--- config.mk ---
export PLATFORM = asap7
export DESIGN_NAME = p4_router_egress_demux
export DESIGN_NICKNAME = d
export VERILOG_FILES = /design/src/rtl/p4_router_egress_demux.sv
export SDC_FILE = /design/constraint.sdc
export NUM_CORES = 1
export LEC_CHECK = 0
export ABC_AREA = 1
export BUFFER_PORTS_ARGS = -buffer_cell BUFx2_ASAP7_75t_R
export CORE_AREA = 1 1 14.9 15.1
export CORNER = WC
export CTS_CLUSTER_DIAMETER = 30
export DETAILED_ROUTE_END_ITERATION = 12
export DIE_AREA = 0 0 15.9 16.1
export PLACE_DENSITY = 0.7
export SLEW_MARGIN = 40
export SYNTH_ARGS = -nofsm -noshare
export SYNTH_HDL_FRONTEND = slang
export SYNTH_HIERARCHICAL = 1
export SYNTH_MINIMUM_KEEP_SIZE = 0
export SYNTH_SLANG_ARGS = --single-unit
--- constraint.sdc ---
# times in ps, capacitances in fF
create_clock -name clk -period 410 [get_ports clk]
set_input_delay 82 -clock clk [delete_from_list [all_inputs] [get_ports clk]]
set_output_delay 82 -clock clk [all_outputs]
set_load 1 [all_outputs]
--- src/rtl/p4_router_egress_demux.sv ---
// p4_router_egress_demux: steers whole router packets to one of NUM_PORTS AXIS egress ports, or drops them.
// Optional saturating fwd/drop counters are built when P4_ROUTER_EGRESS_STATS_EN is defined.

module p4_router_egress_lane #(
  parameter int DW = 64,
  parameter int DB = 8
) (
  input  logic          en,
  input  logic [DW-1:0] s_data,
  input  logic [DB-1:0] s_keep,
  input  logic          s_last,
  input  logic          s_valid,
  output logic [DW-1:0] m_data,
  output logic [DB-1:0] m_keep,
  output logic          m_last,
  output logic          m_valid
);
  assign m_data  = s_data;
  assign m_keep  = s_keep;
  assign m_last  = s_last;
  assign m_valid = en & s_valid;
endmodule

module p4_router_egress_demux #(
  parameter int METADATA_WIDTH = 19,
  parameter int NUM_PORTS      = 4,
  parameter int DATA_BYTES     = 8,
  parameter int PORT_LSB       = 0,
  parameter int DROP_BIT       = 18,
  parameter int META_DEPTH     = 4
) (
  input  logic                             clk,
  input  logic                             aresetn,
  input  logic [8*DATA_BYTES-1:0]          s_axis_tdata,
  input  logic [DATA_BYTES-1:0]            s_axis_tkeep,
  input  logic                             s_axis_tlast,
  input  logic                             s_axis_tvalid,
  output logic                             s_axis_tready,
  input  logic [METADATA_WIDTH-1:0]        metadata_in,
  input  logic                             metadata_in_valid,
  output logic [NUM_PORTS*8*DATA_BYTES-1:0] m_axis_tdata,
  output logic [NUM_PORTS*DATA_BYTES-1:0]  m_axis_tkeep,
  output logic [NUM_PORTS-1:0]             m_axis_tlast,
  output logic [NUM_PORTS-1:0]             m_axis_tvalid,
  input  logic [NUM_PORTS-1:0]             m_axis_tready,
  output logic [31:0]                      pkt_fwd_count,
  output logic [31:0]                      pkt_drop_count,
  output logic                             meta_overflow
);
  localparam int PORT_W = $clog2(NUM_PORTS);
  localparam int FW     = PORT_W + 1;
  localparam int AW     = $clog2(META_DEPTH);
  localparam int DW     = 8 * DATA_BYTES;
  localparam logic [FW-1:0] NP = FW'(NUM_PORTS);

  localparam logic [1:0] S_IDLE = 2'd0;
  localparam logic [1:0] S_FWD  = 2'd1;
  localparam logic [1:0] S_DISC = 2'd2;

  typedef struct packed {
    logic          drop;
    logic [FW-1:0] port;
  } meta_dec_t;

  function automatic meta_dec_t decode(input logic [METADATA_WIDTH-1:0] m);
    meta_dec_t d;
    d.drop = m[DROP_BIT];
    d.port = m[PORT_LSB +: FW];
    return d;
  endfunction

  // Only the decoded fields are queued; the rest of the metadata is don't-care here.
  logic unused_meta;
  assign unused_meta = ^metadata_in;

  meta_dec_t          meta_mem [META_DEPTH];
  logic [AW:0]        wr_ptr, rd_ptr;
  logic               empty, full, push, pop;
  logic [1:0]         state;
  logic [PORT_W-1:0]  sel_port;
  meta_dec_t          head;

  assign empty = (wr_ptr == rd_ptr);
  assign full  = (wr_ptr[AW] != rd_ptr[AW]) && (wr_ptr[AW-1:0] == rd_ptr[AW-1:0]);
  assign pop   = s_axis_tvalid & s_axis_tready & s_axis_tlast;
  assign push  = metadata_in_valid & (~full | pop);
  // Bypass lets metadata arriving with the first beat be decoded in that same IDLE cycle.
  assign head  = empty ? decode(metadata_in) : meta_mem[rd_ptr[AW-1:0]];

  always_ff @(posedge clk) begin
    if (push) meta_mem[wr_ptr[AW-1:0]] <= decode(metadata_in);
  end

  always_ff @(posedge clk or negedge aresetn) begin
    if (!aresetn) begin
      wr_ptr        <= '0;
      rd_ptr        <= '0;
      meta_overflow <= 1'b0;
    end else begin
      if (push) wr_ptr <= wr_ptr + 1'b1;
      if (pop)  rd_ptr <= rd_ptr + 1'b1;
      if (metadata_in_valid && full && !pop) meta_overflow <= 1'b1;
    end
  end

  always_ff @(posedge clk or negedge aresetn) begin
    if (!aresetn) begin
      state    <= S_IDLE;
      sel_port <= '0;
    end else begin
      case (state)
        S_IDLE: if ((!empty || metadata_in_valid) && s_axis_tvalid) begin
          sel_port <= head.port[PORT_W-1:0];
          state    <= (head.drop || head.port >= NP) ? S_DISC : S_FWD;
        end
        S_FWD, S_DISC: if (pop) state <= S_IDLE;
        default: state <= S_IDLE;
      endcase
    end
  end

  always_comb begin
    s_axis_tready = 1'b0;
    case (state)
      S_FWD:   s_axis_tready = m_axis_tready[sel_port];
      S_DISC:  s_axis_tready = 1'b1;
      default: s_axis_tready = 1'b0;
    endcase
  end

  for (genvar i = 0; i < NUM_PORTS; i++) begin : g_lane
    p4_router_egress_lane #(.DW(DW), .DB(DATA_BYTES)) u_lane (
      .en      (state == S_FWD && sel_port == PORT_W'(i)),
      .s_data  (s_axis_tdata),
      .s_keep  (s_axis_tkeep),
      .s_last  (s_axis_tlast),
      .s_valid (s_axis_tvalid),
      .m_data  (m_axis_tdata[i*DW +: DW]),
      .m_keep  (m_axis_tkeep[i*DATA_BYTES +: DATA_BYTES]),
      .m_last  (m_axis_tlast[i]),
      .m_valid (m_axis_tvalid[i])
    );
  end

`ifdef P4_ROUTER_EGRESS_STATS_EN
  always_ff @(posedge clk or negedge aresetn) begin
    if (!aresetn) begin
      pkt_fwd_count  <= '0;
      pkt_drop_count <= '0;
    end else if (pop) begin
      if (state == S_FWD && pkt_fwd_count != '1)   pkt_fwd_count  <= pkt_fwd_count + 1'b1;
      if (state == S_DISC && pkt_drop_count != '1) pkt_drop_count <= pkt_drop_count + 1'b1;
    end
  end
`else
  assign pkt_fwd_count  = '0;
  assign pkt_drop_count = '0;
`endif

endmodule

==> results of run 1 <==
==> logic make-up after synthesis <==
family	Yosys count	synth area share, %
buffers and inverters	402	56.0
AOI/OAI and AO/OA	70	15.2
and+or+nand+nor	45	8.50
DFF	27	17.5
xor gates and xnor gates	8	2.55
other	2	0.174
==> layout by cell type (no fill, tap or decap), drive strengths merged <==
| cell | count |
|---|---|
| OAI22 | 2 |
| AOI21 | 6 |
| TIELO | 64 |
| AO21 | 18 |
| BUF | 54 |
| NAND2 | 20 |
| NOR2 | 12 |
| TIEHI | 11 |
| DFFASRHQN | 11 |
| XNOR2 | 3 |
| DFFHQN | 16 |
| XOR2 | 5 |
| AND3 | 4 |
| OAI21 | 43 |
| OA21 | 1 |
| INV | 42 |
| AND2 | 9 |
==> state kept, by name, indices dropped and copies added (netlist names) <==
register       count
meta_overflow      1
state              2
wr_ptr             3
sel_port           2
rd_ptr             3
meta_mem          16
==> power by group through the flow <==
stage	sequential, uW	clock (uW)	combinational, uW
6_report	127	31.8	278
5_1_grt	129	34.3	296
4_1_cts	127	32.5	274
3_5_place_dp	131	0	256
3_3_place_gp	130	0	255
2_1_floorplan	132	0	265
==> how the worst max path moves through the flow <==
stage                     start             end  slack, ps
floorplan           sel_port[0]       wr_ptr[1]        -47
global placement    sel_port[0]  meta_mem[0][2]        -14
detailed placement  sel_port[0]  meta_mem[0][2]        -14
CTS                 sel_port[0]   s_axis_tready        -33
global route        sel_port[0]   s_axis_tready        -51
finish              sel_port[0]   s_axis_tready        -29
==> metal layers <==
layer	routed length [um]	GRT usage, %	share of wire, %	up-vias
M2	187	5.14	22	926
M1	-	-	-	792
M5	168	3.15	20	182
M6	89	4.26	11	6
M7	0	0	0	-
M4	148	2.61	18	281
M3	242	4.72	29	138
==> per-stage QoR <==
stage               worst slack, ps  util, %
global placement              -14.5     17.4
floorplan                     -46.8        -
CTS                           -32.7     18.2
detailed placement            -14.0     17.4
finish                        -29.2     18.5
global route                  -51.3     18.5
==> worst max-delay path, stage by stage, from the launching register on <==
cell,delay (ps)
DFFASRHQNx1,131
INVx4,27
NAND2x1,18
AOI21x1,25
OAI21x1,26
NAND2x1,23
BUFx3,29
==> layout make-up <==
cell class / count / area (um2) / area share [%]
inverters: 42 / 1.90 / 5.37
repair buffers: 50 / 4.23 / 12.0
clock buffers: 4 / 0.423 / 1.20
multi-input cells: 123 / 13.7 / 38.7
tie cells: 75 / 3.28 / 9.29
well taps: 102 / 2.97 / 8.43
flip-flops and latches: 27 / 8.84 / 25.0
==> timing repair <==
action                                 CTS  global route
hold buffers                             0             1
setup endpoints to repair               23            24
setup buffers                            6             3
gates cloned                             0             1
gates resized for setup                 12             5
endpoints found under the hold margin    0             5
pin swaps                               11             8
==> impl_metrics.json, run 1 <==
{
  "run_status": "finished with violations",
  "failing_checks": "negative setup slack",
  "dominantRegCellSynth": "DFFHQNx1",
  "grt_pass1_vias": 2136,
  "yosysTopAreaCellShare_pct": 51.6,
  "drtIter0Drc": 27,
  "timing.slew.headroom_pct": 68.7,
  "arrival_ps": 357,
  "tritoncts_clock_tree": "built",
  "peakVddDrop_mv": 2.91,
  "maximum_number_of_pins_on_one_net_before_global_route_repair": 15,
  "grt_setup_unrepaired": "true",
  "maximum_frequency_from_static_timing_analysis_mhz": 2280,
  "post_route_cell_area_um2": 35.3,
  "floorplan.io_pins": 462,
  "postRouteWirelength_um": 837,
  "globalplace.congestion": 0.519,
  "reg2regPathDepth": 11,
  "mapped_cell_area_um2": 50.4,
  "design.die.area_um2": 256,
  "postRouteAntennaNets": 0,
  "dr.pass1.iters": 3,
  "cellInternalPower_uw": 250,
  "synth.avg_cell_area_um2": 0.0910,
  "post_drt_via_cell_ratio": 5.50,
  "clk_latency_ps": 78,
  "finalWorstPathRequiredPeriod_ps": 439,
  "worst_hold_slack_across_all_endpoints_ps": 23.3,
  "design.final.nets": 422,
  "critical_path_required_ps": 328,
  "worstPathMaxFanout": 4,
  "skew_ps": 4.58,
  "ys_seq_elements": 27,
  "power.density_cell_area_nw_per_um2": 12400,
  "finalCritPeriodShare_pct": 107,
  "slack_of_the_critical_path_ps": -29.2,
  "critical_path.reg2reg.startpoint": "sel_port[0]",
  "worst_pin_slew_ps": 100,
  "pwr-share-clk_pct": 7.3,
  "regToRegEndpoint": "meta_mem[1][0]",
  "tritoncts_num_sinks": 27,
  "rows": 51,
  "global_route.overflow_total": 0,
  "critical_path_class": "register to primary output",
  "clock_tree.buffer_depth": 2,
  "cts_buffers": 3,
  "fillerInstances": 806,
  "aggregate_negative_setup_slack_ps": -473,
  "dr_total_vias": 2325,
  "asyncSetResetFlopFracSynth_pct": 40.7,
  "die_h_um": 16.1,
  "worst_setup_path_end_kind": "primary output",
  "die_width_um": 15.9,
  "floorplan.initialDensity_pct": 26.5,
  "report.power.total_uw": 437,
  "synthTopCellsByArea": "BUFx2 52%, OAI21x1 10%, DFFHQNx1 9.3%",
  "report.final.slew_viol_count": 0,
  "r2r_slack_ps": -24,
  "post_route_cells_drive_above_1_share_pct": 25.5,
  "synth.distinct_cells": 23,
  "power.static_leakage_uw": 0.334,
  "postPlaceCellArea_um2": 33.2,
  "hpwl_um": 692,
  "antenna_cells_inserted": 0,
  "worst_setup_path_start_kind": "register",
  "remaining_drc_errors": 0,
  "grt_usage_pct": 3.53,
  "area_growth_syn_to_layout_pct": -30.0,
  "final-hold-violation-count": 0,
  "grt_pass1_wl_um": 1140,
  "post_layout_nonfiller_instances": 423,
  "worstHoldPathType": "input pin to async pin",
  "synthTopCellsByCount": "357 x BUFx2, 43 x OAI21x1, 41 x INVx1",
  "power_frac_comb_pct": 63.6,
  "power_switching_share_pct": 42.6,
  "core_area_um2": 190,
  "clock_tree.root_cell": "BUFx4",
  "max-cap-violations": 0,
  "synth_area_leader_cell": "BUFx2",
  "numPortBuffers": 22,
  "wl_per_cell_um": 1.98,
  "report.final.setup_viol": 23,
  "clock_tree.htree_level_count": 1,
  "clk_pin_slew_worst_paths_ps": 41,
  "switching_power_summed_over_all_nets_uw": 186,
  "synth.most_common_cell": "BUFx2",
  "netlist_instances": 554,
  "synth.yosys.seq_area_share_pct": 17.5,
  "ys_warn_count": 36,
  "power.share.sequential_pct": 29.1,
  "post-place-cells": 408
}
Note: power is estimated with default switching activity, not from simulation.
==> inputs of run 2 (changes only) <==
--- a/config.mk
+++ b/config.mk
@@ -15,2 +15,3 @@
 export PLACE_DENSITY = 0.7
+export REMOVE_ABC_BUFFERS = 1
 export SLEW_MARGIN = 40
==> constraint.sdc (replaced) <==
# times in ps, capacitances in fF
create_clock -name clk -period 410 [get_ports clk]
set_input_delay 41 -clock clk [delete_from_list [all_inputs] [get_ports clk]]
set_output_delay 41 -clock clk [all_outputs]
set_load 1 [all_outputs]
==> run 2 against run 1 <==
Compared with the run above: the flow still finishes with violations (negative setup slack); sequential power is essentially flat; die area is the same; critical path depth shrank 1; register-to-register slack gained 24 ps; wire length grew to 3.5 times the previous value; largest power group unchanged.
==> impl_metrics.json, run 2 (synthesis gave the netlist of run 1 again) <==
{
  "core_area_um2": 190,
  "crit_end": "m_axis_tvalid[1]",
  "wl_per_cell_um": 6.89,
  "maximum_number_of_pins_on_one_net_before_global_route_repair": 17,
  "clk_pin_slew_worst_paths_ps": 41,
  "final_common_cell": "TIELOx1",
  "worst_setup_path_start_kind": "register",
  "rows": 51,
  "slack_of_the_critical_path_ps": -0.867,
  "grt_pass1_vias": 2530,
  "topRoutingLayerUsed": "M7",
  "worst_setup_path_end_kind": "primary output",
  "peakVddDrop_mv": 2.69,
  "floorplan.initialDensity_pct": 26.5,
  "wl_m4_um": 934,
  "hpwl_um": 2390,
  "final-hold-violation-count": 0,
  "power.density_cell_area_nw_per_um2": 12500,
  "tritoncts_clock_tree": "built",
  "remaining_drc_errors": 0,
  "postRouteAntennaNets": 0,
  "report.final.setup_viol": 2,
  "timing.critical_path.from": "sel_port[0]",
  "dr_total_vias": 2955,
  "timing.slew.headroom_pct": 68.6,
  "post_drt_via_cell_ratio": 6.99,
  "drtIter0Drc": 101,
  "postRouteWirelength_um": 2910,
  "dr.pass1.iters": 4,
  "final_cell_mix": "64 x TIELOx1, 43 x OAI21x1, 41 x INVx1, 41 x BUFx2, 18 x AO21x1",
  "die_width_um": 15.9,
  "detailed_routing_wirelength_on_m2_um": 284,
  "arrival_ps": 370,
  "grt_usage_pct": 13.0,
  "global_route.overflow_total": 0,
  "maximum_frequency_from_static_timing_analysis_mhz": 2430,
  "area_growth_syn_to_layout_pct": -30.7,
  "regToRegEndpoint": "wr_ptr[0]",
  "run_status": "finished with violations",
  "numPortBuffers": 22,
  "grt_setup_unrepaired": "true",
  "post_layout_nonfiller_instances": 423,
  "worst_pin_slew_ps": 100,
  "worstHoldPathType": "input pin to async pin",
  "routed-wl-m3_um": 343,
  "failing_checks": "negative setup slack",
  "max-cap-violations": 0,
  "post_route_cells_drive_above_1_share_pct": 24.9,
  "post-place-cells": 408,
  "worstPathMaxFanout": 5,
  "critical_path_class": "register to primary output",
  "antenna_cells_inserted": 0,
  "floorplan.io_pins": 462,
  "tritoncts_num_sinks": 27,
  "power.static_leakage_uw": 0.321,
  "design.die.area_um2": 256,
  "globalplace.congestion": 0.633,
  "die_h_um": 16.1,
  "r2r_slack_ps": -0.2,
  "design.final.nets": 422,
  "reg2regPathDepth": 8,
  "report.power.total_uw": 437,
  "clock_tree.htree_level_count": 1,
  "cts_buffers": 3,
  "report.final.slew_viol_count": 0,
  "critical_path_required_ps": 369,
  "skew_ps": 5.53,
  "clock_tree.buffer_depth": 2,
  "clock_tree.root_cell": "BUFx4",
  "finalWorstPathRequiredPeriod_ps": 411,
  "finalCritPeriodShare_pct": 100,
  "grt_pass1_wl_um": 3370,
  "clk_latency_ps": 80,
  "largest_register_ffs": 16,
  "critical_path.reg2reg.startpoint": "sel_port[0]"
}
run 2: changes by cell type in the layout (fill, tap and decap cells not counted):
cell     change
BUFx2        +3
BUFx6f       -3
NAND2x1      +2
NAND2x2      -2
AND2x2       +1
AND2x4       -1
INVx1        +1
INVx2        -1
NOR2x1       -1
NOR2x2       +1
run 2: worst max-delay path: stages (launching register included):
cell and delay (ps):
DFFASRHQNx1 131, INVx4 33, BUFx3 34, AND3x1 40, AND2x4 28, BUFx2 26
run 2: worst min path at each step:
stage	start	end
6_report	aresetn	rd_ptr[0]
5_1_grt	aresetn	rd_ptr[0]
4_1_cts	aresetn	sel_port[0]
3_5_place_dp	aresetn	sel_port[0]
3_3_place_gp	aresetn	sel_port[0]
2_1_floorplan	aresetn	meta_overflow
run 2: metrics by stage:
stage / setup TNS [ps] / hold WS [ps] / worst slack (ps) / utilization (%) / area [um2]
finish: -1.10 / 5.53 / -0.867 / 18.4 / 34.9
floorplan: -1183 / 12.8 / -73.8 / - / 27.3
CTS: -61.6 / 5.22 / -4.90 / 18.2 / 34.6
global placement: -83.6 / 51.7 / -6.27 / 17.4 / 33.2
global route: -241 / 6.09 / -16.2 / 18.4 / 34.9
detailed placement: -95.3 / 52.2 / -9.76 / 17.4 / 33.2
run 2: area by class of cell:
| class | count | area [um2] |
|---|---|---|
| clock buffers | 4 | 0.423 |
| fillers | 813 | 155 |
| inverters | 42 | 1.88 |
| multi-input cells | 123 | 13.5 |
| flip-flops and latches | 27 | 8.84 |
| well taps | 102 | 2.97 |
| tie cells | 75 | 3.28 |
| repair buffers | 50 | 4.01 |
run 2: routing by layer:
layer / up-vias / track usage [%]
M7: - / 1.23
M6: 29 / 8.41
M5: 123 / 30.0
M4: 607 / 23.2
M3: 318 / 5.93
M2: 1086 / 7.30
M1: 792 / -
run 2: timing repair:
item,CTS,global route
endpoints found under the setup margin,18,25
hold endpoints to repair,14,0
hold buffers,5,0
gates resized for setup,4,8
pin swaps,6,8
setup buffers,5,1
cloned,0,1
run 2: power breakdown:
group,internal (uW),total [uW],leakage [uW],switching (uW)
clock,14.6,33.0,0.00707,18.4
sequential,112,128,0.0741,16.5
combinational,120,276,0.240,156
==> inputs of run 3 (changes only) <==
- CORE_AREA: 1 1 14.9 15.1 -> 1 1 15.1 15.3
- DIE_AREA: 0 0 15.9 16.1 -> 0 0 16.1 16.3
- PLACE_DENSITY: 0.7 -> default
==> run 3 against run 2 <==
Compared with the run above: the run still ends with negative setup slack unresolved; combinational power shrank 3%; global-route usage shrank 0.40 points; core utilization shrank 0.72 points; die area grew 2.5%; highest routed layer unchanged; non-clock buffer count is the same; largest power group unchanged.
==> impl_metrics.json, run 3 (synthesis gave the netlist of run 1 again) <==
{
  "core_area_um2": 197,
  "worstHoldPathType": "input pin to async pin",
  "post-place-ws_ps": -12.9,
  "report.final.slew_viol_count": 0,
  "worst_hold_slack_across_all_endpoints_ps": 2.10,
  "tritoncts_clock_tree": "built",
  "dr.pass1.iters": 4,
  "power.static_leakage_uw": 0.316,
  "report.power.total_uw": 427,
  "finalCritPeriodShare_pct": 103,
  "dr_total_vias": 2846,
  "design.die.area_um2": 262,
  "grt_pass1_wl_um": 3370,
  "fillerInstances": 854,
  "failing_checks": "negative setup slack",
  "post_drt_via_cell_ratio": 6.70,
  "clock_tree.htree_level_count": 1,
  "die_h_um": 16.3,
  "post_route_cell_area_um2": 34.8,
  "grt_usage_pct": 12.6,
  "timing.slew.headroom_pct": 67.0,
  "worst_setup_path_end_kind": "register",
  "tritoncts_num_sinks": 27,
  "worstPathMaxFanout": 6,
  "clock_tree.root_cell": "BUFx4",
  "postRouteWirelength_um": 2890,
  "worst_pin_slew_ps": 106,
  "hpwl_um": 2400,
  "post_route_cells_drive_above_1_share_pct": 25.2,
  "remaining_drc_errors": 0,
  "final_common_cell": "TIELOx1",
  "postPlaceCellArea_um2": 33.2,
  "arrival_ps": 475,
  "maximum_frequency_from_static_timing_analysis_mhz": 2380,
  "report.final.setup_viol": 20,
  "peakVddDrop_mv": 2.61,
  "ff_latch_area_um2": 8.84,
  "power.density_cell_area_nw_per_um2": 12300,
  "postRouteAntennaNets": 0,
  "critical_path_required_ps": 465,
  "run_status": "finished with violations",
  "numPortBuffers": 22,
  "final-hold-violation-count": 0,
  "final_core_utilization_pct": 17.6,
  "final_cell_mix": "64 x TIELOx1, 43 x OAI21x1, 42 x BUFx2",
  "multi_input_area_um2": 13.5,
  "globalplace.congestion": 0.589,
  "clock_tree.buffer_depth": 2,
  "drtIter0Drc": 86,
  "largest_register_ffs": 16,
  "design.final.nets": 422,
  "cts_buffers": 3,
  "finalWorstPathRequiredPeriod_ps": 421,
  "global_route.overflow_total": 0,
  "clk_pin_slew_worst_paths_ps": 45,
  "wl_per_cell_um": 6.79,
  "floorplan.initialDensity_pct": 25.6,
  "area_growth_syn_to_layout_pct": -31.0,
  "clk_latency_ps": 80,
  "skew_ps": 5.06,
  "max-cap-violations": 0,
  "grt_setup_unrepaired": "true",
  "die_width_um": 16.1,
  "slack_of_the_critical_path_ps": -10.6,
  "maximum_number_of_pins_on_one_net_before_global_route_repair": 16,
  "critical_path_class": "register to register",
  "grt_pass1_vias": 2498,
  "floorplan.io_pins": 462,
  "rows": 52,
  "worst_setup_path_start_kind": "register",
  "antenna_cells_inserted": 0
}
## run 3: cell types whose count changed in the layout (fill, tap and decap cells not counted), sizes merged
| cell | delta |
|---|---|
| INV | +1 |
| BUF | -1 |
## run 3: worst paths after layout
path	from	endpoint	slack (ps)	cells past startpoint
setup reg to reg	sel_port[0]	wr_ptr[2]	-11	10
setup / recovery	sel_port[0]	wr_ptr[2]	-11	10
max in group asynchronous	aresetn	rd_ptr[0]	381	3
hold reg to reg	meta_mem[3][2]	meta_mem[3][2]	90	3
min in group clk	metadata_in[2]	state[0]	9	4
hold / removal	aresetn	rd_ptr[2]	2	3
## run 3: worst max-delay path, stage by stage (launching register included)
cell and delay, ps:
DFFASRHQNx1 131, INVx4 32, NAND2x2 17, AOI21x1 24, INVx1 22, AOI21x1 22
OAI21x1 19, AOI21x1 55, BUFx3 49, NAND2x2 13, OAI21x1 10
## run 3: layer usage
metal  up-vias  track usage [%]  wire length (um)  share of wire (%)
M7           -             2.42                74                2.6
M5         146             30.1              1170                 41
M2        1016             7.04               286                9.9
M6          49             10.8               252                8.7
M1         792                -                 -                  -
M4         556             20.1               824                 29
M3         287             4.89               274                9.5
## run 3: layout make-up
| class | count | share of cell area [%] |
|---|---|---|
| flip-flops and latches | 27 | 25.4 |
| well taps | 104 | 8.72 |
| clock inverters | 1 | 0.210 |
| repair buffers | 50 | 11.1 |
| clock buffers | 3 | 0.881 |
| tie cells | 75 | 9.43 |
| inverters | 42 | 5.49 |
| multi-input cells | 123 | 38.8 |
## run 3: what timing repair did
action / in CTS / in global routing
hold endpoints to repair: 14 / 0
setup buffers: 4 / 2
hold buffers: 5 / 0
pin swaps: 7 / 7
gates cloned: 0 / 1
gates resized for setup: 1 / 9
endpoints found under the setup margin: 18 / 25
## run 3: report_power, final
group          leakage [uW]  internal [uW]  total (uW)  switching (uW)
Combinational         0.235            116         267             151
Clock               0.00601           11.3        30.8            19.5
Sequential           0.0741            112         129            17.0
## run 3: per-stage QoR
stage / TNS (ps) / std cells
2_1_floorplan: -1183 / 267
3_3_place_gp: -211 / 409
3_5_place_dp: -201 / 409
4_1_cts: -74.3 / 422
5_1_grt: -488 / 425
6_report: -69.8 / 425
